This run uses the IHP SG13G2 PDK with a modified .lib file. The gates' delay, capacitance and power values were changed, so the results differ from those of the original IHP SG13G2. The other PDK files (.lef, .gds, wire RC) are unchanged.

===== src/rtl/vote_collector_if.sv =====
// Bundle of the vote_collector data/handshake signals.
// The master side drives the raw buttons and round controls; the slave side (the collector)
// returns the frozen vote vector and round status.
interface vote_collector_if;
   logic [3:0] vote_raw;
   logic       start;
   logic       close;
   logic [3:0] vote_vec;
   logic       done;
   logic       busy;
   logic [2:0] voted_cnt;

   modport master (
      output vote_raw,
      output start,
      output close,
      input  vote_vec,
      input  done,
      input  busy,
      input  voted_cnt
   );

   modport slave (
      input  vote_raw,
      input  start,
      input  close,
      output vote_vec,
      output done,
      output busy,
      output voted_cnt
   );
endinterface


===== src/rtl/vote_collector.sv =====
// vote_collector: debounces four raw voter buttons, runs one voting round per start request,
// latches who voted and presents a frozen 4-bit vote vector to the combinational voter stage.
// Optional feature: define VOTE_TIMEOUT_EN to auto-close a round after ROUND_CYCLES cycles
// in OPEN. Without it the round closes only on close or when all four voters have voted.
module vote_collector #(
   parameter int DEB_CYCLES   = 4,
   parameter int ROUND_CYCLES = 32
) (
   input logic             clk,
   input logic             rst_n,
   vote_collector_if.slave bus
);

   localparam int DCW = $clog2(DEB_CYCLES + 1);

   typedef enum logic [1:0] {
      IDLE = 2'b00,
      OPEN = 2'b01,
      DONE = 2'b10
   } state_t;

   // Reject parameter values that would break the debounce or round timer.
   if (DEB_CYCLES < 1 || ROUND_CYCLES < 2) begin : g_bad_params
      $error("vote_collector: DEB_CYCLES must be >= 1 and ROUND_CYCLES >= 2");
   end

   state_t                state_q, state_d;
   logic [3:0]            deb_q, deb_d;
   logic [3:0][DCW-1:0]   cnt_q, cnt_d;
   logic [3:0]            latch_q, latch_d;
   logic [3:0]            vote_vec_q, vote_vec_d;
   logic [2:0]            voted_cnt_q, voted_cnt_d;
   logic [3:0]            rise;
   logic                  timeout_hit;
   logic                  close_now;

`ifdef VOTE_TIMEOUT_EN
   localparam int TW = $clog2(ROUND_CYCLES);

   logic [TW-1:0] timer_q, timer_d;

   assign timeout_hit = (timer_q == TW'(ROUND_CYCLES - 1));

   // Round timer: cleared on round entry, counts every OPEN cycle until the round closes.
   always_comb begin
      timer_d = timer_q;
      if (state_q == IDLE && bus.start) begin
         timer_d = '0;
      end else if (state_q == OPEN && !close_now) begin
         timer_d = timer_q + 1'b1;
      end
   end

   // Round timer register.
   always_ff @(posedge clk or negedge rst_n) begin
      if (!rst_n) begin
         timer_q <= '0;
      end else begin
         timer_q <= timer_d;
      end
   end
`else
   assign timeout_hit = 1'b0;
`endif

   // Per-bit debounce: a bit flips only after DEB_CYCLES consecutive samples disagreeing with it.
   always_comb begin
      deb_d = deb_q;
      cnt_d = cnt_q;
      for (int i = 0; i < 4; i++) begin
         if (bus.vote_raw[i] != deb_q[i]) begin
            if (cnt_q[i] == DCW'(DEB_CYCLES - 1)) begin
               deb_d[i] = ~deb_q[i];
               cnt_d[i] = '0;
            end else begin
               cnt_d[i] = cnt_q[i] + 1'b1;
            end
         end else begin
            cnt_d[i] = '0;
         end
      end
      rise = deb_d & ~deb_q;
   end

   // Round FSM: open on start, collect rising edges, close on request, full vote or timeout.
   always_comb begin
      state_d     = state_q;
      latch_d     = latch_q;
      vote_vec_d  = vote_vec_q;
      voted_cnt_d = voted_cnt_q;
      close_now   = 1'b0;
      case (state_q)
         IDLE: begin
            if (bus.start) begin
               state_d     = OPEN;
               latch_d     = '0;
               voted_cnt_d = '0;
            end
         end
         OPEN: begin
            latch_d     = latch_q | rise;
            voted_cnt_d = {2'b00, latch_d[0]} + {2'b00, latch_d[1]}
                        + {2'b00, latch_d[2]} + {2'b00, latch_d[3]};
            close_now   = bus.close || (&latch_d) || timeout_hit;
            if (close_now) begin
               state_d    = DONE;
               vote_vec_d = latch_d;
            end
         end
         DONE: begin
            state_d = IDLE;
         end
         default: begin
            state_d = IDLE;
         end
      endcase
   end

   // State, debounce and vote registers; reset discards any round in progress.
   always_ff @(posedge clk or negedge rst_n) begin
      if (!rst_n) begin
         state_q     <= IDLE;
         deb_q       <= '0;
         cnt_q       <= '0;
         latch_q     <= '0;
         vote_vec_q  <= '0;
         voted_cnt_q <= '0;
      end else begin
         state_q     <= state_d;
         deb_q       <= deb_d;
         cnt_q       <= cnt_d;
         latch_q     <= latch_d;
         vote_vec_q  <= vote_vec_d;
         voted_cnt_q <= voted_cnt_d;
      end
   end

   assign bus.vote_vec  = vote_vec_q;
   assign bus.done      = (state_q == DONE);
   assign bus.busy      = (state_q == OPEN);
   assign bus.voted_cnt = voted_cnt_q;

endmodule

===== src/flat_wrapper.sv =====
// flat-port wrapper written by rule: the top's interface ports become plain ports
module vote_collector_flat 
#(
   parameter int DEB_CYCLES   = 4,
   parameter int ROUND_CYCLES = 32
)
  (clk, rst_n, bus_vote_raw, bus_start, bus_close, bus_vote_vec, bus_done, bus_busy, bus_voted_cnt);
  vote_collector_if bus_i ();
  input logic clk;
  input logic rst_n;
  input wire logic [$bits(bus_i.vote_raw)-1:0] bus_vote_raw;
  input wire logic [$bits(bus_i.start)-1:0] bus_start;
  input wire logic [$bits(bus_i.close)-1:0] bus_close;
  output wire logic [$bits(bus_i.vote_vec)-1:0] bus_vote_vec;
  output wire logic [$bits(bus_i.done)-1:0] bus_done;
  output wire logic [$bits(bus_i.busy)-1:0] bus_busy;
  output wire logic [$bits(bus_i.voted_cnt)-1:0] bus_voted_cnt;
  assign bus_i.vote_raw = bus_vote_raw;
  assign bus_i.start = bus_start;
  assign bus_i.close = bus_close;
  assign bus_vote_vec = bus_i.vote_vec;
  assign bus_done = bus_i.done;
  assign bus_busy = bus_i.busy;
  assign bus_voted_cnt = bus_i.voted_cnt;
  vote_collector #(.DEB_CYCLES(DEB_CYCLES), .ROUND_CYCLES(ROUND_CYCLES)) u_core (.clk(clk), .rst_n(rst_n), .bus(bus_i));
endmodule

===== config.mk =====
export PLATFORM = ihp-sg13g2
export DESIGN_NAME = vote_collector_flat
export DESIGN_NICKNAME = d
export VERILOG_FILES = /design/src/rtl/vote_collector_if.sv /design/src/rtl/vote_collector.sv /design/src/flat_wrapper.sv
export SDC_FILE = /design/constraint.sdc
export NUM_CORES = 1
export LEC_CHECK = 0
export ABC_AREA = 1
export BUFFER_PORTS_ARGS = -buffer_cell sg13g2_buf_2
export CORE_UTILIZATION = 33
export CTS_BUF_LIST = sg13g2_buf_8
export CTS_CLUSTER_DIAMETER = 60
export DETAILED_ROUTE_END_ITERATION = 10
export GPL_TIMING_DRIVEN = 1
export LIB_FILES = /design/modified/sg13g2_stdcell_typ_1p20V_25C.lib
export SYNTH_ARGS = -nofsm -noshare
export SYNTH_HDL_FRONTEND = slang
export SYNTH_SLANG_ARGS = --single-unit

===== constraint.sdc =====
create_clock -name clk -period 2.37 [get_ports clk]
set_input_delay 0 -clock clk [delete_from_list [all_inputs] [get_ports clk]]
set_output_delay 0 -clock clk [all_outputs]
set_load 0.02 [all_outputs]

===== ihp-sg13g2_excerpts/config.mk =====
# Some lines of ihp-sg13g2/config.mk
# The design's config.mk overrides what is set with ?=.
export DONT_USE_CELLS += \
sg13g2_lgcp_1 \
sg13g2_sighold \
sg13g2_slgcp_1 \
sg13g2_dfrbp_2
export IO_PLACER_V ?= Metal2
export IO_PLACER_H ?= Metal3
export MIN_ROUTING_LAYER    ?= Metal2
export MAX_ROUTING_LAYER    ?= Metal5

===== ihp-sg13g2_excerpts/tech.lef =====
# Some lines of ihp-sg13g2/lef/sg13g2_tech.lef
LAYER Metal1
  TYPE ROUTING ;
  DIRECTION HORIZONTAL ;
  PITCH 0.42 ;
  WIDTH 0.16 ;
END Metal1
LAYER Metal2
  TYPE ROUTING ;
  DIRECTION VERTICAL ;
  PITCH 0.48 ;
  WIDTH 0.20 ;
END Metal2
LAYER Metal3
  TYPE ROUTING ;
  DIRECTION HORIZONTAL ;
  PITCH 0.42 ;
  WIDTH 0.20 ;
END Metal3
LAYER Metal4
  TYPE ROUTING ;
  DIRECTION VERTICAL ;
  PITCH 0.48 ;
  WIDTH 0.20 ;
END Metal4
LAYER Metal5
  TYPE ROUTING ;
  DIRECTION HORIZONTAL ;
  PITCH 0.42 ;
  WIDTH 0.20 ;
END Metal5
# Some lines of ihp-sg13g2/lef/sg13g2_stdcell.lef
SITE CoreSite
  CLASS CORE ;
  SIZE 0.48 BY 3.78 ;
END CoreSite

===== ihp-sg13g2_excerpts/setRC.tcl =====
# Some lines of ihp-sg13g2/setRC.tcl
# kohm/um and pF/um, for estimates until the routed wires are extracted.
set_layer_rc -layer Metal2 -resistance 2.53519E-03 -capacitance 1.69121E-04
set_layer_rc -layer Metal3 -resistance 1.54329E-03 -capacitance 1.82832E-04
set_layer_rc -layer Metal4 -resistance 6.31424E-04 -capacitance 1.66454E-04
set_layer_rc -layer Metal5 -resistance 6.84051E-04 -capacitance 8.57431E-05
set_wire_rc -signal -resistance 2.07259E-03 -capacitance 1.73072E-04
set_wire_rc -clock -resistance 2.48603E-03 -capacitance 1.44812E-04

===== ihp-sg13g2_excerpts/modified/cells.lib =====
/* modified .lib (not the original values) */
/* Excerpt of the modified library that the flow read. Cells: for some kinds of gate, the type with
   the most total area after synthesis of run 1. It also covers part of the worst setup path after
   layout of run 1. Delay tables are given for some arcs of that path, cut to the rows and columns
   near its slews and loads. Further tables are examples, with their first few index points only.
   Other cells, attributes and tables are omitted. */
/* /design/modified/sg13g2_stdcell_typ_1p20V_25C.lib (modified) */
library (sg13g2_stdcell_typ_1p20V_25C) {
  delay_model : table_lookup;
  capacitive_load_unit (1,pf);
  leakage_power_unit : "1pW";
  time_unit : "1ns";
  voltage_unit : "1V";
  input_threshold_pct_fall : 50;
  input_threshold_pct_rise : 50;
  nom_voltage : 1.2;
  output_threshold_pct_fall : 50;
  output_threshold_pct_rise : 50;
  slew_lower_threshold_pct_fall : 20;
  slew_lower_threshold_pct_rise : 20;
  slew_upper_threshold_pct_fall : 80;
  slew_upper_threshold_pct_rise : 80;
  power_lut_template (POWER_7x7ds1) {
    variable_1 : input_transition_time;
    variable_2 : total_output_net_capacitance;
  }
  lu_table_template (TIMING_DELAY_7x7ds1) {
    variable_1 : input_net_transition;
    variable_2 : total_output_net_capacitance;
  }
  power_lut_template (passive_POWER_7x1ds1) {
    variable_1 : input_transition_time;
  }
  cell (sg13g2_a21o_1) {
    area : 12.7008;
    cell_leakage_power : 207.368;
    pin (X) {
      direction : "output";
      function : "((A1*A2)+B1)";
      max_capacitance : 0.3;
      timing () {
        related_pin : "A1";
        timing_sense : positive_unate;
        timing_type : combinational;
        cell_rise (TIMING_DELAY_7x7ds1) {
          index_1 ("0.0186, 0.0966, 0.174");
          index_2 ("0.001, 0.0234, 0.039");
          values ( \
            "0.114692, 0.215073, 0.277572", \
            "0.165633, 0.266192, 0.32866", \
            "0.201735, 0.303889, 0.366405" \
          );
        }
      }
    }
    pin (A1) {
      direction : "input";
      capacitance : 0.00260888;
      rise_capacitance : 0.00260158;
      fall_capacitance : 0.00261618;
    }
    pin (A2) {
      direction : "input";
      capacitance : 0.00269505;
      rise_capacitance : 0.00273733;
      fall_capacitance : 0.00265275;
    }
    pin (B1) {
      direction : "input";
      capacitance : 0.00252636;
      rise_capacitance : 0.00258812;
      fall_capacitance : 0.00246462;
    }
  }
  cell (sg13g2_dfrbpq_1) {
    area : 48.9888;
    cell_leakage_power : 842.351;
    pin (Q) {
      direction : "output";
      function : "IQ";
      max_capacitance : 0.3;
      timing () {
        related_pin : "CLK";
        timing_sense : non_unate;
        timing_type : rising_edge;
        cell_rise (TIMING_DELAY_7x7ds1) {
          index_1 ("0.0186, 0.0966, 0.174");
          index_2 ("0.001, 0.0234, 0.039");
          values ( \
            "0.181322, 0.257005, 0.307252", \
            "0.224904, 0.301254, 0.351635", \
            "0.25468, 0.33089, 0.381258" \
          );
        }
      }
    }
    pin (CLK) {
      direction : "input";
      capacitance : 0.0026035;
      rise_capacitance : 0.00279119;
      fall_capacitance : 0.00238453;
      internal_power () {
        rise_power (passive_POWER_7x1ds1) {
          index_1 ("0.0186, 0.0966");
          values ( \
            "0.00718042, 0.00692933" \
          );
        }
      }
    }
    pin (D) {
      direction : "input";
      capacitance : 0.00133444;
      rise_capacitance : 0.00132496;
      fall_capacitance : 0.00134394;
    }
    pin (RESET_B) {
      direction : "input";
      capacitance : 0.00478146;
      rise_capacitance : 0.00479079;
      fall_capacitance : 0.00477368;
    }
    ff (IQ,IQN) {
      clear : "RESET_B'";
      clocked_on : "CLK";
      next_state : "D";
    }
  }
  cell (sg13g2_dlygate4sd3_1) {
    area : 16.3296;
    pin (X) {
      direction : "output";
      function : "A";
      max_capacitance : 0.3;
      timing () {
        related_pin : "A";
        timing_sense : positive_unate;
        timing_type : combinational;
        cell_fall (TIMING_DELAY_7x7ds1) {
          index_1 ("0.0186, 0.0966");
          index_2 ("0.001, 0.0234, 0.039");
          values ( \
            "0.477377, 0.581279, 0.63378", \
            "0.53476, 0.63863, 0.690443" \
          );
        }
      }
    }
    pin (A) {
      direction : "input";
      capacitance : 0.00142666;
      rise_capacitance : 0.001409;
      fall_capacitance : 0.00144433;
    }
  }
  cell (sg13g2_inv_1) {
    area : 5.4432;
    cell_leakage_power : 69.3035;
    pin (Y) {
      direction : "output";
      function : "!(A)";
      max_capacitance : 0.3;
      timing () {
        related_pin : "A";
        timing_sense : negative_unate;
        timing_type : combinational;
        cell_rise (TIMING_DELAY_7x7ds1) {
          index_1 ("0.0186, 0.0966");
          index_2 ("0.001, 0.0234, 0.039");
          values ( \
            "0.0236494, 0.0976314, 0.147358", \
            "0.0458084, 0.146486, 0.198193" \
          );
        }
      }
      internal_power () {
        related_pin : "A";
        rise_power (POWER_7x7ds1) {
          index_1 ("0.0186, 0.0966");
          index_2 ("0.001, 0.0234");
          values ( \
            "0.00150319, 0.001933", \
            "0.00150274, 0.00169374" \
          );
        }
      }
    }
    pin (A) {
      direction : "input";
      capacitance : 0.0026954;
      rise_capacitance : 0.00274405;
      fall_capacitance : 0.00264677;
    }
  }
  cell (sg13g2_nand2_1) {
    area : 7.2576;
    cell_leakage_power : 69.8712;
    pin (Y) {
      direction : "output";
      function : "!(A*B)";
      max_capacitance : 0.3;
      internal_power () {
        related_pin : "B";
        rise_power (POWER_7x7ds1) {
          index_1 ("0.0186, 0.0966, 0.174");
          index_2 ("0.001, 0.0234");
          values ( \
            "0.00153452, 0.00165058", \
            "0.00141451, 0.0015435", \
            "0.00150603, 0.00149498" \
          );
        }
      }
    }
    pin (A) {
      direction : "input";
      capacitance : 0.00274163;
      rise_capacitance : 0.00278126;
      fall_capacitance : 0.00270201;
    }
    pin (B) {
      direction : "input";
      capacitance : 0.00282921;
      rise_capacitance : 0.00294123;
      fall_capacitance : 0.00271719;
    }
  }
  cell (sg13g2_nand2b_1) {
    area : 9.072;
    pin (Y) {
      direction : "output";
      function : "!(!A_N*B)";
      max_capacitance : 0.3;
      timing () {
        related_pin : "B";
        timing_sense : negative_unate;
        timing_type : combinational;
        cell_fall (TIMING_DELAY_7x7ds1) {
          index_1 ("0.0186, 0.0966");
          index_2 ("0.001, 0.0234");
          values ( \
            "0.0359626, 0.125881", \
            "0.0581106, 0.159568" \
          );
        }
      }
    }
    pin (A_N) {
      direction : "input";
      capacitance : 0.00213007;
      rise_capacitance : 0.00215849;
      fall_capacitance : 0.00210165;
    }
    pin (B) {
      direction : "input";
      capacitance : 0.0028741;
      rise_capacitance : 0.00298652;
      fall_capacitance : 0.00276169;
    }
  }
  cell (sg13g2_o21ai_1) {
    area : 9.072;
    cell_leakage_power : 154.501;
    pin (Y) {
      direction : "output";
      function : "!((A1+A2)*B1)";
      max_capacitance : 0.3;
      timing () {
        related_pin : "A1";
        timing_sense : negative_unate;
        timing_type : combinational;
        cell_rise (TIMING_DELAY_7x7ds1) {
          index_1 ("0.0186, 0.0966, 0.174");
          index_2 ("0.001, 0.0234, 0.039");
          values ( \
            "0.0748625, 0.250462, 0.370702", \
            "0.10679, 0.286756, 0.407313", \
            "0.12755, 0.317817, 0.438815" \
          );
        }
      }
      timing () {
        related_pin : "A2";
        timing_sense : negative_unate;
        timing_type : combinational;
        cell_fall (TIMING_DELAY_7x7ds1) {
          index_1 ("0.0186, 0.0966, 0.174");
          index_2 ("0.001, 0.0234");
          values ( \
            "0.0440411, 0.149714", \
            "0.0700735, 0.18899", \
            "0.0843039, 0.22137" \
          );
        }
      }
    }
    pin (A1) {
      direction : "input";
      capacitance : 0.00357384;
      rise_capacitance : 0.00367203;
      fall_capacitance : 0.00347566;
    }
    pin (A2) {
      direction : "input";
      capacitance : 0.00354104;
      rise_capacitance : 0.00373919;
      fall_capacitance : 0.00334288;
    }
    pin (B1) {
      direction : "input";
      capacitance : 0.00340221;
      rise_capacitance : 0.0034976;
      fall_capacitance : 0.00330682;
    }
  }
}

(results with the modified .lib)
; ---- Word-level counts from Yosys, hierarchy flattened
; Index checks and enable logic that the tools add are counted.
[totals]
reg_bits = 29
n_memories = 0
latchBits = 0
mem_bits_ro = 0
ram_bits = 0
[op_classes]
magnitude_cmp = 0
addsub = 7
shifts = 0
eq_ne = 12
reduce_logical = 7
mux = 23
n_div = 0
multipliers = 0
n_bitwise = 7
[op_table]
columns = cell, n
row1 = 2-to-1 mux 3 bit, 9
row2 = "adder 3 x 1 -> 3 bit, second input constant", 4
row3 = "== test 3 x 2 -> 1 bit, second input constant", 4
row4 = 2-to-1 mux 1 bit, 8
row5 = one-hot mux 4 bit (2 select lines), 1
row6 = adder 3 x 1 -> 3 bit, 2
row7 = one-hot mux 3 bit (2 select lines), 1
row8 = AND reduction 2 bit, 3
row9 = AND 4 bit, 1
row10 = 2-to-1 mux 2 bit, 2
row11 = 2-to-1 mux 4 bit, 1
row12 = != test 1 bit, 4
row13 = NOT 1 bit, 4
row14 = NOT 4 bit, 1
row15 = bitwise OR 4 bit, 1
row16 = one-hot mux 2 bit (2 select lines), 1
row17 = AND reduction 4 bit, 1
row18 = adder 1 x 1 -> 2 bit, 1
row19 = "== test 2 x 1 -> 1 bit, second input constant", 1
row20 = "== test 2 bit, second input constant", 1
row21 = zero test 2 bit, 1
row22 = "!= test 2 x 1 -> 1 bit, second input constant", 1
row23 = "!= test 2 bit, second input constant", 1
row24 = nonzero test 2 bit, 1
row25 = logical OR 1 bit, 1

; ---- Longest topological paths before layout
; Gate-level depths: netlist of run 1.
[logic_depth]
depth_word = 9
depth_mapped = 13

; ---- Least setup slack after synthesis of run 1
; No wires, ideal clock.
[synth_timing]
kind = register to register
start = reg u_core.cnt_q[9] (netlist name)
end = reg u_core.vote_vec_q[0], in the netlist u_core.bus.vote_vec[0]
arrival_time_ps = 932
setup_time_ps = 153
slack_ps = 1286
stages_incl_launch_ff = 7
required_time_ps = 2217
path_cell_list = dfrbpq_1 -> nand3b_1 -> o21ai_1 -> nand3_1 -> nand2b_2 -> nand2_2 -> o21ai_1
[synth_via]
elab_chain_cells = 8
[synth_lines]
columns = element, line_no
row1 = from (decl), vote_collector.sv:29  ; logic [3:0][DCW-1:0] cnt_q, cnt_d;
row2 = from (signal assigned), vote_collector.sv:131  ; cnt_q <= cnt_d;
row3 = == test 3 x 2 -> 1 bit, vote_collector.sv:72  ; if (cnt_q[i] == DCW'(DEB_CYCLES - 1)) begin
row4 = 2-to-1 mux 1 bit, vote_collector.sv:72
row5 = 2-to-1 mux 1 bit, vote_collector.sv:71  ; if (bus.vote_raw[i] != deb_q[i]) begin
row6 = AND 4 bit, vote_collector.sv:82  ; rise = deb_d & ~deb_q;
row7 = bitwise OR 4 bit, vote_collector.sv:101  ; latch_d = latch_q | rise;
row8 = AND reduction 4 bit, vote_collector.sv:104  ; close_now = bus.close || (&latch_d) || timeout_hit;
row9 = logical OR 1 bit, vote_collector.sv:104
row10 = AND reduction 2 bit (no line), -
row11 = to (signal assigned), vote_collector.sv:133  ; vote_vec_q <= vote_vec_d;
row12 = to (decl), vote_collector.sv:31  ; logic [3:0] vote_vec_q, vote_vec_d;
; Every way passes these cells.
; A chain may end at the register's enable or synchronous reset.

; ---- Worst setup path in the final report of run 1
[layout_timing]
start = in bus_vote_raw[2]
end = reg u_core.state_q[0]
[layout_via]
elab_chain_cells = 8
[layout_lines]
columns = element, line_no
row1 = from (decl), flat_wrapper.sv:11  ; input wire logic [$bits(bus_i.vote_raw)-1:0] bus_vote_raw;
row2 = != test 1 bit, vote_collector.sv:71
row3 = 2-to-1 mux 1 bit, vote_collector.sv:71
row4 = AND 4 bit, vote_collector.sv:82
row5 = bitwise OR 4 bit, vote_collector.sv:101
row6 = AND reduction 4 bit, vote_collector.sv:104
row7 = logical OR 1 bit, vote_collector.sv:104
row8 = != test 2 x 1 -> 1 bit (no line), -
row9 = AND reduction 2 bit (no line), -
row10 = to (signal assigned), vote_collector.sv:129  ; state_q <= state_d;
row11 = to (decl), vote_collector.sv:27  ; state_t state_q, state_d;
; Every way passes these cells.

; ---- Cells and area after synthesis of run 1, for the excerpt's cell types
[synth_cells_by_type]
columns = cell_type, n, area_um2
row1 = dfrbpq_1, 29, 1420.7
row2 = nand2_1, 45, 326.6
row3 = inv_1, 52, 283.0
row4 = o21ai_1, 20, 181.4
row5 = a21o_1, 5, 63.5
row6 = nand2b_1, 5, 45.4
row7 = other types (6), 16, 159.7
row8 = total, 172, 2480.3

; ---- Slew, load and delay along the final worst setup path of run 1
; Loads are pin plus wire capacitance. Wire resistance can move a delay away from a plain table lookup.
[layout_launch]
kind = input to register
input_arrival_ns = 0.0000
[layout_path_arcs]
columns = cell_type, arc, edges, input_wire_delay_ns, input_slew_ns, load_cap_pF, arc_delay_ns
row1 = dlygate4sd3_1, A->X, rise->rise, 0.0000, 0.0000, 0.0040, 0.4602
row2 = buf_2, A->X, rise->rise, 0.0000, 0.0508, 0.0092, 0.1120
row3 = nand2b_1, B->Y, rise->fall, 0.0001, 0.0414, 0.0106, 0.0822
row4 = o21ai_1, A1->Y, fall->rise, 0.0001, 0.0700, 0.0161, 0.2164
row5 = nand3_1, B->Y, rise->fall, 0.0003, 0.2186, 0.0135, 0.1866
row6 = nand2_1, A->Y, fall->rise, 0.0002, 0.1439, 0.0086, 0.0796
row7 = o21ai_1, A2->Y, rise->fall, 0.0001, 0.0620, 0.0016, 0.0617
row8 = dlygate4sd3_1, A->X, fall->fall, 0.0000, 0.0368, 0.0020, 0.4953
[layout_capture]
arrival_time_ns = 1.6947
required_time_ns = 2.4582
slack_ns = 0.7634

(results with the modified .lib)
==> metrics.md, run 1 <==
| Metric | Value |
|---|---|
| DP Worst Slack | 1020 ps |
| Placed Cells | 193 |
| Fin worst setup slack | approximately 760 ps |
| Status | complete, no violations |
| Area occupied by multi-input gates | 769 µm² |
| Final Power | 1.12 mW |
| GR Overflow Total | 0 |
| Register bit total from synthesis | 29 |
| Slowest cell on crit path | dlygate4sd3_1 |
| Total Wirelength | 3480 µm |
| Fillers | ~470 |
| CP Buf/Inv Count | 3 |
| Syn Nets | 180 |
| Diode count | 0 |
| Leak Pwr | 456 nW |
| Sequential share of power | 51.5% |
| Crit path max fanout | 3 |
| Worst R2R End | u_core.state_q[0] |
| Starting density of the core | about 35% |
| Reg-to-reg startpoint | u_core.cnt_q[9] |
| Worst skew pair latency | 230 ps |
| Routed wire per std cell | approximately 17 µm |
| Remaining DRCs | 0 |
| Avg Cell Area, Syn | 14.4 µm² |
| CP Data Arrival Time | 1690 ps |
| R2R depth | 6 |
| CTS tree | done |
| Final std cells w/o fill | 208 |
| Setup TNS | 0 ps |
| Cells after synthesis | ~170 |
| Crit-path leading delay family | buffers and inverters |
| Pre-antenna DRT Iters | 4 |
| CP Capture Type | flop |
| Synth area leaders | dfrbpq_1 57%, nand2_1 13%, inv_1 11% |
| RD Place Congestion | 0.451 |
| Crit path launch type | primary input |
| Nets | 215 |
| CORE AREA | ~7000 µm² |
| HPWL after detailed placement | 2690 µm |
| Distinct cells, synth | 12 |
| Share of layout cells above drive strength 1 | 13.9% |
| Clk_skew | 4.72 ps |
| Final Critical Period | 1610 ps |
| Postcts setup bufs | 0 |
| DIE AREA | between 10000 and 15000 µm² |
| Final ANT Viol Nets | 0 |
| Int Pwr | approximately 0.79 mW |
| Switching fraction of total power | 28.8% |
| Worst Tran Pin Value | 271 ps |
| Max cap viols | 0 |
| Chip height | 122 µm |
| Yosys top cell by area | dfrbpq_1 |
| Taps Inserted | 0 |
| Ys flop type | dfrbpq_1 |
| Worst hold path class | primary input to flop |
| Layout area overhead | 18.5% |
| Hold endpoint | u_core.deb_q[1] |
| Ys Warns | 1 |
| Worst-path clk slew | ~30 ps |
| Final Core Density | around two fifths |
| Final Hold Vio Count | 0 |
| Pwr dens | 380 nW/µm² |
| Largest family of logic cells by synthesized area | simple AND/OR/NAND/NOR gates |
| Vias in the first global route | between 1000 and 1500 |
| Fin crit share | approximately two thirds |
| Sink Count | 29 |
| Post-Syn Area | ~2500 µm² |
| Max-slew headroom | 89.2% |
| Worst path cell trace | dlygate4sd3_1 > buf_2 > nand2b_1 > o21ai_1 > nand3_1 > nand2_1 > o21ai_1 > dlygate4sd3_1 |
| Starting DRT DRC Count | 15 |
| Register area share after synthesis | 57.3% |
| First-pass GRT wire length | 6030 µm |
| # rows | 22 |
| Vias/cell | 4.98 |
| FMAX | 622 MHz |
| Width of the die | 122 µm |
| Clk network pwr share | 28.7% |
| I/O pin cnt | 17 |
| Setup violations, final | 0 |
| Via count | 1035 |
| Max-fanout violation count | 0 |
| Max clock buf depth | 2 |
| Crit. Startpoint | bus_vote_raw[2] |
| Fin. max-slew vios | 0 |
| Top cells by count, synth | 52 x inv_1, 45 x nand2_1, 29 x dfrbpq_1, 20 x o21ai_1, 9 x nand3_1 |
| Worst Path Class, Setup | primary input to flop |
| Flop-to-flop setup slack | 780 ps |
| Largest net degree at the start of global routing | 9 |
| Most frequent cell after synthesis | inv_1 |
| Total track usage | between 3 and 4% |
| Port bufs | 16 |
| CTS Buf Count | 9 |
| Compound-Gate Fraction of Synth Area | 10.2% |
| Storage cell area | 1420 µm² |
| RSZ-0062 raised after global routing | false |
| Logic pwr share | 19.8% |
| Hold depth | 3 |
| Max rail drop VDD | 0.00264 V |
| Simple-gate share of the synthesized area | between 20% and 30% |
| CP Data Required Time | 2460 ps |
| Root Buffer | buf_8 |
| Worst Hold Launch | bus_vote_raw[1] |
| Htree depth | 3 |
| Share of the synthesized area in the top cell type | 57.3% |
| Xor-xnor portion of the synthesized cell area | 0% |
| Switching pwr | 0.321 mW |
| Post-synthesis mux area share | 0% |
| Initial antenna violation count | 0 |
| Critical path's largest stage delay | approximately 500 ps |
## cell type report
class                      instances  area share (%)
inverter                          53            9.88
timing repair buffer              24            7.84
sequential                        29            48.3
multi-input combinational         90            26.2
clock buffer                       9            7.22
clock inverter                     3           0.556
## through the flow
stage | hold WS, ps | cell area [µm²]
CTS | 1.46 | 2920
global placement | 197 | 2660
finish | 15.7 | 2940
detailed placement | 193 | 2660
global route | 16.9 | 2940
floorplan | 93.3 | 2480
## kinds of logic (layout without fill, tap and decap cells)
kind of cell           Yosys count  count (layout)
AOI/OAI and AO/OA               26              26
buffers and inverters           53              89
DFF                             29              29
and+or+nand+nor                 64              64
## how the worst max path moves through the flow
stage | endpoint | slack, ps | cells after the start
2_1_floorplan | u_core.bus.vote_vec[0] | 1290 | 6
3_3_place_gp | u_core.bus.vote_vec[3] | 1080 | 7
3_5_place_dp | u_core.bus.vote_vec[0] | 1020 | 7
4_1_cts | u_core.state_q[0] | 790 | 6
5_1_grt | u_core.state_q[0] | 640 | 11
6_report | u_core.state_q[0] | 760 | 8
## worst reg2reg max path, stage by stage (launching register included)
cell,delay [ps]
dfrbpq_1,220
nand3b_1,140
o21ai_1,260
nand3_1,190
nand2_1,80
o21ai_1,60
dlygate4sd3_1,500
## registers in the layout, summed over array words and instances, names as in the netlist
| signal | cells |
|---|---|
| u_core.bus.voted_cnt | 3 |
| u_core.bus.vote_vec | 4 |
| u_core.cnt_q | 12 |
| u_core.state_q | 2 |
| u_core.latch_q | 4 |
| u_core.deb_q | 4 |
## placed cells by master, fill, tap and decap left out, types with 2 or more instances in the layout
cell,n
a21o_1,5
buf_1,5
buf_2,16
buf_8,9
dfrbpq_1,29
dlygate4sd3_1,3
inv_1,55
nand2_1,45
nand2_2,2
nand2b_1,5
nand3_1,9
nand3b_1,2
o21ai_1,20
## timing repair
item                      in CTS  in global routing
hold endpoints to repair       1                  1
resized for setup              0                  0
hold buffers                   2                  1
## power groups by stage
stage               clock, mW  sequential, mW  combinational [mW]
detailed placement          0           0.581               0.219
floorplan                   0           0.578               0.155
global placement            0           0.577               0.214
CTS                     0.328           0.576               0.225
finish                  0.321           0.574               0.221
global route            0.350           0.585               0.264
## metal layers
metal | wire [µm] | up-vias | track usage [%]
Metal4 | 35 | 0 | 0
Metal2 | 1840 | 422 | 8.84
Metal1 | - | 607 | -
Metal3 | 1610 | 6 | 6.62
Metal5 | 0 | - | 0
(Power assumes the default switching activity.)
==> run 2, diff against run 1 <==
Clock period 2.37 ns to 1.4 ns, I/O delays scaled along.
(results with the modified .lib)
==> run 2 against run 1 <==
Final area grew 1.9%. Routed wire length is 0.95% higher. Combinational power increased by 71%. Highest routed layer unchanged. Via count decreased by 0.29%. Non-clock buffer count increased by 4. Worst hold slack improved by 2.7 ps. Count of clock-buffer cells in the layout did not move.
==> metrics.md, run 2 (synthesis gave the netlist of run 1 again) <==
| Metric | Value |
|---|---|
| GR Overflow Total | 0 |
| Logic pwr share | 20.0% |
| Chip height | 122 µm |
| I/O pin cnt | 17 |
| Taps Inserted | 0 |
| Htree depth | 3 |
| RSZ-0062 raised after global routing | false |
| Setup violations, final | 0 |
| First-pass GRT wire length | 5840 µm |
| Starting density of the core | 34.5% |
| Metal4 WL | around 22 µm |
| Metal3 WL post-DR | 1600 µm |
| Share of layout cells above drive strength 1 | 14.6% |
| Status | complete, no violations |
| Switching fraction of total power | 28.8% |
| Worst-path clk slew | around 30 ps |
| Largest net degree at the start of global routing | 9 |
| Worst hold path class | primary input to flop |
| Layout area overhead | 20.8% |
| CORE AREA | 7190 µm² |
| Max-slew headroom | 88.5% |
| Final std cells w/o fill | 212 |
| FMAX | between 800 and 900 MHz |
| Diode count | 0 |
| Pre-antenna DRT Iters | 4 |
| Fin crit share | 88.9% |
| Crit path launch type | primary input |
| Routed wire per std cell | 16.6 µm |
| CP Data Arrival Time | approximately 1300 ps |
| Commonest non-fill, non-tap cell in the layout | inv_1 |
| Fin. max-slew vios | 0 |
| Clk_skew | between 2 and 3 ps |
| Worst Tran Pin Value | 288 ps |
| Switching pwr | 0.545 mW |
| CP Data Required Time | approximately 1500 ps |
| Max cap viols | 0 |
| Total track usage | around 3.7% |
| # rows | 22 |
| Port bufs | 16 |
| HPWL after detailed placement | roughly 2600 µm |
| DIE AREA | 14800 µm² |
| Int Pwr | 1.35 mW |
| Fillers | 470 |
| CP Capture Type | flop |
| Remaining DRCs | 0 |
| Root Buffer | buf_8 |
| Leak Pwr | 450 nW |
| CTS Buf Count | 9 |
| CTS tree | done |
| Total Wirelength | 3520 µm |
| Crit path max fanout | 4 |
| Vias in the first global route | 1100 |
| Nets | around 220 |
| Vias/cell | 4.87 |
| Placed Cells | 195 |
| Starting DRT DRC Count | 31 |
| Width of the die | 122 µm |
| Worst Path Class, Setup | primary input to flop |
| Final ANT Viol Nets | 0 |
| Max-fanout violation count | 0 |
| Setup TNS | 0 ps |
| Number of flip-flops in the largest register | 12 |
| Sequential share of power | slightly above 50% |
| Max clock buf depth | 2 |
| Biggest register | u_core.cnt_q |
| Via count | 1032 |
| Initial antenna violation count | 0 |
| RD Place Congestion | 0.453 |
| Sink Count | 29 |
| Final Hold Vio Count | 0 |
| Worst skew pair latency | 230 ps |
| WHS | 18.4 ps |
| Max rail drop VDD | 0.0168 V |
| Final Power | 1.89 mW |
| Pwr dens | about 630 nW/µm² |
| Final Critical Period | 1240 ps |
| Most frequent cells in the layout | 54 x inv_1, 45 x nand2_1, 29 x dfrbpq_1 |
| DRT Metal2 WL | between 1500 and 2000 µm |
| Clk network pwr share | roughly 29% |
| Final Core Density | 41.7% |
==> run 2: cell types whose count changed in the layout (fill, tap and decap cells not counted) <==
cell / delta
buf_8: +1
inv_1: -1
buf_1: +2
inv_2: +1
dlygate4sd3_1: +1
==> run 2: metal layers <==
metal   vias up  global-route usage (%)  part of all wire (%)
Metal1      612                       -                     -
Metal2      416                    8.65                    54
Metal3        4                    6.47                    45
Metal4        0                       0                  0.63
Metal5        -                       0                     0
==> run 2: power by group through the flow <==
| stage | clock [mW] | combinational [mW] | sequential, mW |
|---|---|---|---|
| 6_report | 0.542 | 0.379 | 0.974 |
| 5_1_grt | 0.594 | 0.444 | 0.989 |
| 4_1_cts | 0.557 | 0.378 | 0.977 |
| 3_5_place_dp | 0 | 0.370 | 0.983 |
| 3_3_place_gp | 0 | 0.364 | 0.979 |
| 2_1_floorplan | 0 | 0.262 | 0.978 |
==> run 2: cell type report <==
| class | count | area, µm² | share of cell area [%] |
|---|---|---|---|
| flip-flops and latches | 29 | 1420 | 47.4 |
| inverters | 53 | 292 | 9.75 |
| repair buffers | 28 | 285 | 9.51 |
| clock buffers | 9 | 212 | 7.09 |
| clock inverters | 3 | 16.3 | 0.545 |
| multi-input cells | 90 | 769 | 25.7 |
==> run 2: timing repair <==
item                                   in CTS  in global routing
endpoints found under the hold margin       3                  0
hold buffers                                4                  0
gates resized for setup                     0                  4
setup endpoints to repair                   0                  6
setup buffers                               0                  2
==> run 2: stage by stage <==
| stage | instance area [µm²] | setup slack, ps |
|---|---|---|
| 2_1_floorplan | 2480 | 316 |
| 3_3_place_gp | 2680 | 149 |
| 3_5_place_dp | 2680 | 129 |
| 4_1_cts | 2970 | 78.1 |
| 5_1_grt | 3000 | 0.339 |
| 6_report | 3000 | 156 |
==> run 2: path summary, 6_finish.rpt <==
path	slack [ps]	end	from	cells past startpoint
setup / recovery	160	u_core.bus.voted_cnt[1]	bus_vote_raw[3]	11
hold / removal	20	u_core.deb_q[0]	bus_vote_raw[0]	3
setup reg to reg	170	u_core.bus.vote_vec[1]	u_core.cnt_q[1]	11
hold reg to reg	310	u_core.cnt_q[11]	u_core.cnt_q[11]	2
max in group asynchronous	930	u_core.cnt_q[3]	rst_n	2
min in group asynchronous	70	u_core.cnt_q[8]	rst_n	1
==> run 2: worst max-delay path, stage by stage <==
cell and delay, ps:
dlygate4sd3_1 460, buf_2 110, nand2b_1 70, o21ai_1 150
buf_2 170, inv_1 100, nand2_1 60, nand3_1 90
nand2_1 50, nand2_1 50, nand2_1 30
==> run 3, diff against run 2 <==
Clock period 1.4 ns to 1.5 ns, I/O delays scaled along.
(results with the modified .lib)
==> run 3 against run 2 <==
Clock skew about the same. Routed wire length decreased by 0.11%. Core utilization fell by 0.78 points. Die area did not move. Final cell count down 1.4%. Worst setup slack gained 36 ps. Register-to-register slack improved by 20 ps. Via count rose by 0.39%.
==> metrics.md, run 3 (synthesis gave the netlist of run 1 again) <==
| Metric | Value |
|---|---|
| Status | complete, no violations |
| RD Place Congestion | 0.453 |
| Most frequent cells in the layout | 55 x inv_1, 45 x nand2_1, 29 x dfrbpq_1 |
| Crit path launch type | flop |
| Via count | 1036 |
| Post-DP Area | approximately 2700 µm² |
| Area occupied by multi-input gates | approximately 770 µm² |
| CP Data Arrival Time | roughly 1400 ps |
| Hold depth | 3 |
| HPWL after detailed placement | 2680 µm |
| Routed wire per std cell | 16.8 µm |
| Starting density of the core | between 30% and 40% |
| Max rail drop VDD | 0.00341 V |
| Clk_skew | 3.08 ps |
| Worst skew pair latency | 230 ps |
| DIE AREA | 14800 µm² |
| Largest net degree at the start of global routing | 9 |
| Fin area | 2940 µm² |
| Diode count | 0 |
| CTS tree | done |
| Worst Tran Pin Value | between 200 and 300 ps |
| CP Capture Type | flop |
| Starting DRT DRC Count | 29 |
| Final Core Density | 40.9% |
| Max cap viols | 0 |
| Total track usage | ~3.7% |
| Final ANT Viol Nets | 0 |
| Worst Path Class, Setup | flop to flop |
| Pre-antenna DRT Iters | 4 |
| Setup TNS | 0 ps |
| Vias in the first global route | 1058 |
| Share of layout cells above drive strength 1 | between 10% and 20% |
| CP Data Required Time | 1570 ps |
| Storage cell area | roughly 1400 µm² |
| Max-slew headroom | between 80% and 90% |
| Vias/cell | 4.96 |
| FMAX | 765 MHz |
| Worst hold path class | primary input to flop |
| Crit path max fanout | 8 |
| Commonest non-fill, non-tap cell in the layout | inv_1 |
| CORE AREA | 7190 µm² |
| Setup violations, final | 0 |
| Fin. max-slew vios | 0 |
| # rows | 22 |
| Worst-path clk slew | 30 ps |
| I/O pin cnt | 17 |
| Biggest register | u_core.cnt_q |
| R2R depth | 11 |
| Fin crit share | about 87% |
| Remaining DRCs | 0 |
| Max-fanout violation count | 0 |
| Pwr dens | ~600 nW/µm² |
| Taps Inserted | 0 |
| RSZ-0062 raised after global routing | false |
| Layout area overhead | 18.5% |
| Initial antenna violation count | 0 |
| Root Buffer | buf_8 |
| Leak Pwr | 457 nW |
| Width of the die | 122 µm |
| Final Hold Vio Count | 0 |
| Number of flip-flops in the largest register | 12 |
| Total Wirelength | 3510 µm |
| Chip height | 122 µm |
| Htree depth | 3 |
| Max clock buf depth | 2 |
| CTS Buf Count | 9 |
| Port bufs | 16 |
| Final Critical Period | 1310 ps |
| GR Overflow Total | 0 |
| First-pass GRT wire length | between 5000 and 6000 µm |
| Final Power | ~1.8 mW |
| Nets | about 220 |
| Sink Count | 29 |
| Fillers | ~470 |
run 3: layout make-up:
class / count / share of cell area, %
inverters: 53 / 9.88
clock inverters: 3 / 0.556
clock buffers: 9 / 7.22
multi-input cells: 90 / 26.2
repair buffers: 25 / 7.84
flip-flops and latches: 29 / 48.3
run 3: critical path: stages, from the launching register on:
cell      delay (ps)
dfrbpq_1         230
nand3_1          130
inv_1             60
nand2b_1          60
nand2_1           60
nand2_2           70
inv_1             60
nand3_1          130
nand2b_2          50
nand2_2           40
buf_2            140
o21ai_1          120
run 3: report_power, final:
part	switching (mW)	total, mW	internal, mW
Sequential	0.0701	0.911	0.840
Clock	0.213	0.503	0.290
Combinational	0.223	0.345	0.122
Total	0.506	1.76	1.25
run 3: what timing repair did:
item | in CTS | in global routing
resized for setup | 0 | 1
endpoints found under the hold margin | 1 | 0
hold buffers | 2 | 0
setup buffers | 0 | 0
endpoints found under the setup margin | 0 | 1
run 3: path summary, 6_finish.rpt:
check / startpoint / slack, ps / endpoint
worst min-delay path: bus_vote_raw[0] / 10 / u_core.deb_q[0]
min in group asynchronous: rst_n / 70 / u_core.bus.voted_cnt[1]
worst max register to register: u_core.cnt_q[0] / 190 / u_core.bus.vote_vec[2]
worst min register to register: u_core.cnt_q[2] / 300 / u_core.cnt_q[2]
worst max-delay path: u_core.cnt_q[0] / 190 / u_core.bus.vote_vec[2]
max in group asynchronous: rst_n / 1030 / u_core.deb_q[2]
run 3: layer usage:
metal / routed length (µm) / track usage, % / part of all wire [%] / vias up
Metal2: 1930 / 9.00 / 55 / 424
Metal1: - / - / - / 608
Metal5: 0 / 0 / 0 / -
Metal3: 1580 / 6.20 / 45 / 4
Metal4: 7 / 0 / 0.20 / 0
run 3: stage by stage:
step / std cells / hold slack (ps) / setup WS [ps]
finish: 209 / 11.4 / 192
global placement: 195 / 200 / 222
CTS: 209 / 5.21 / 141
global route: 209 / 3.88 / 44.2
detailed placement: 195 / 201 / 194
floorplan: 172 / 93.3 / 416
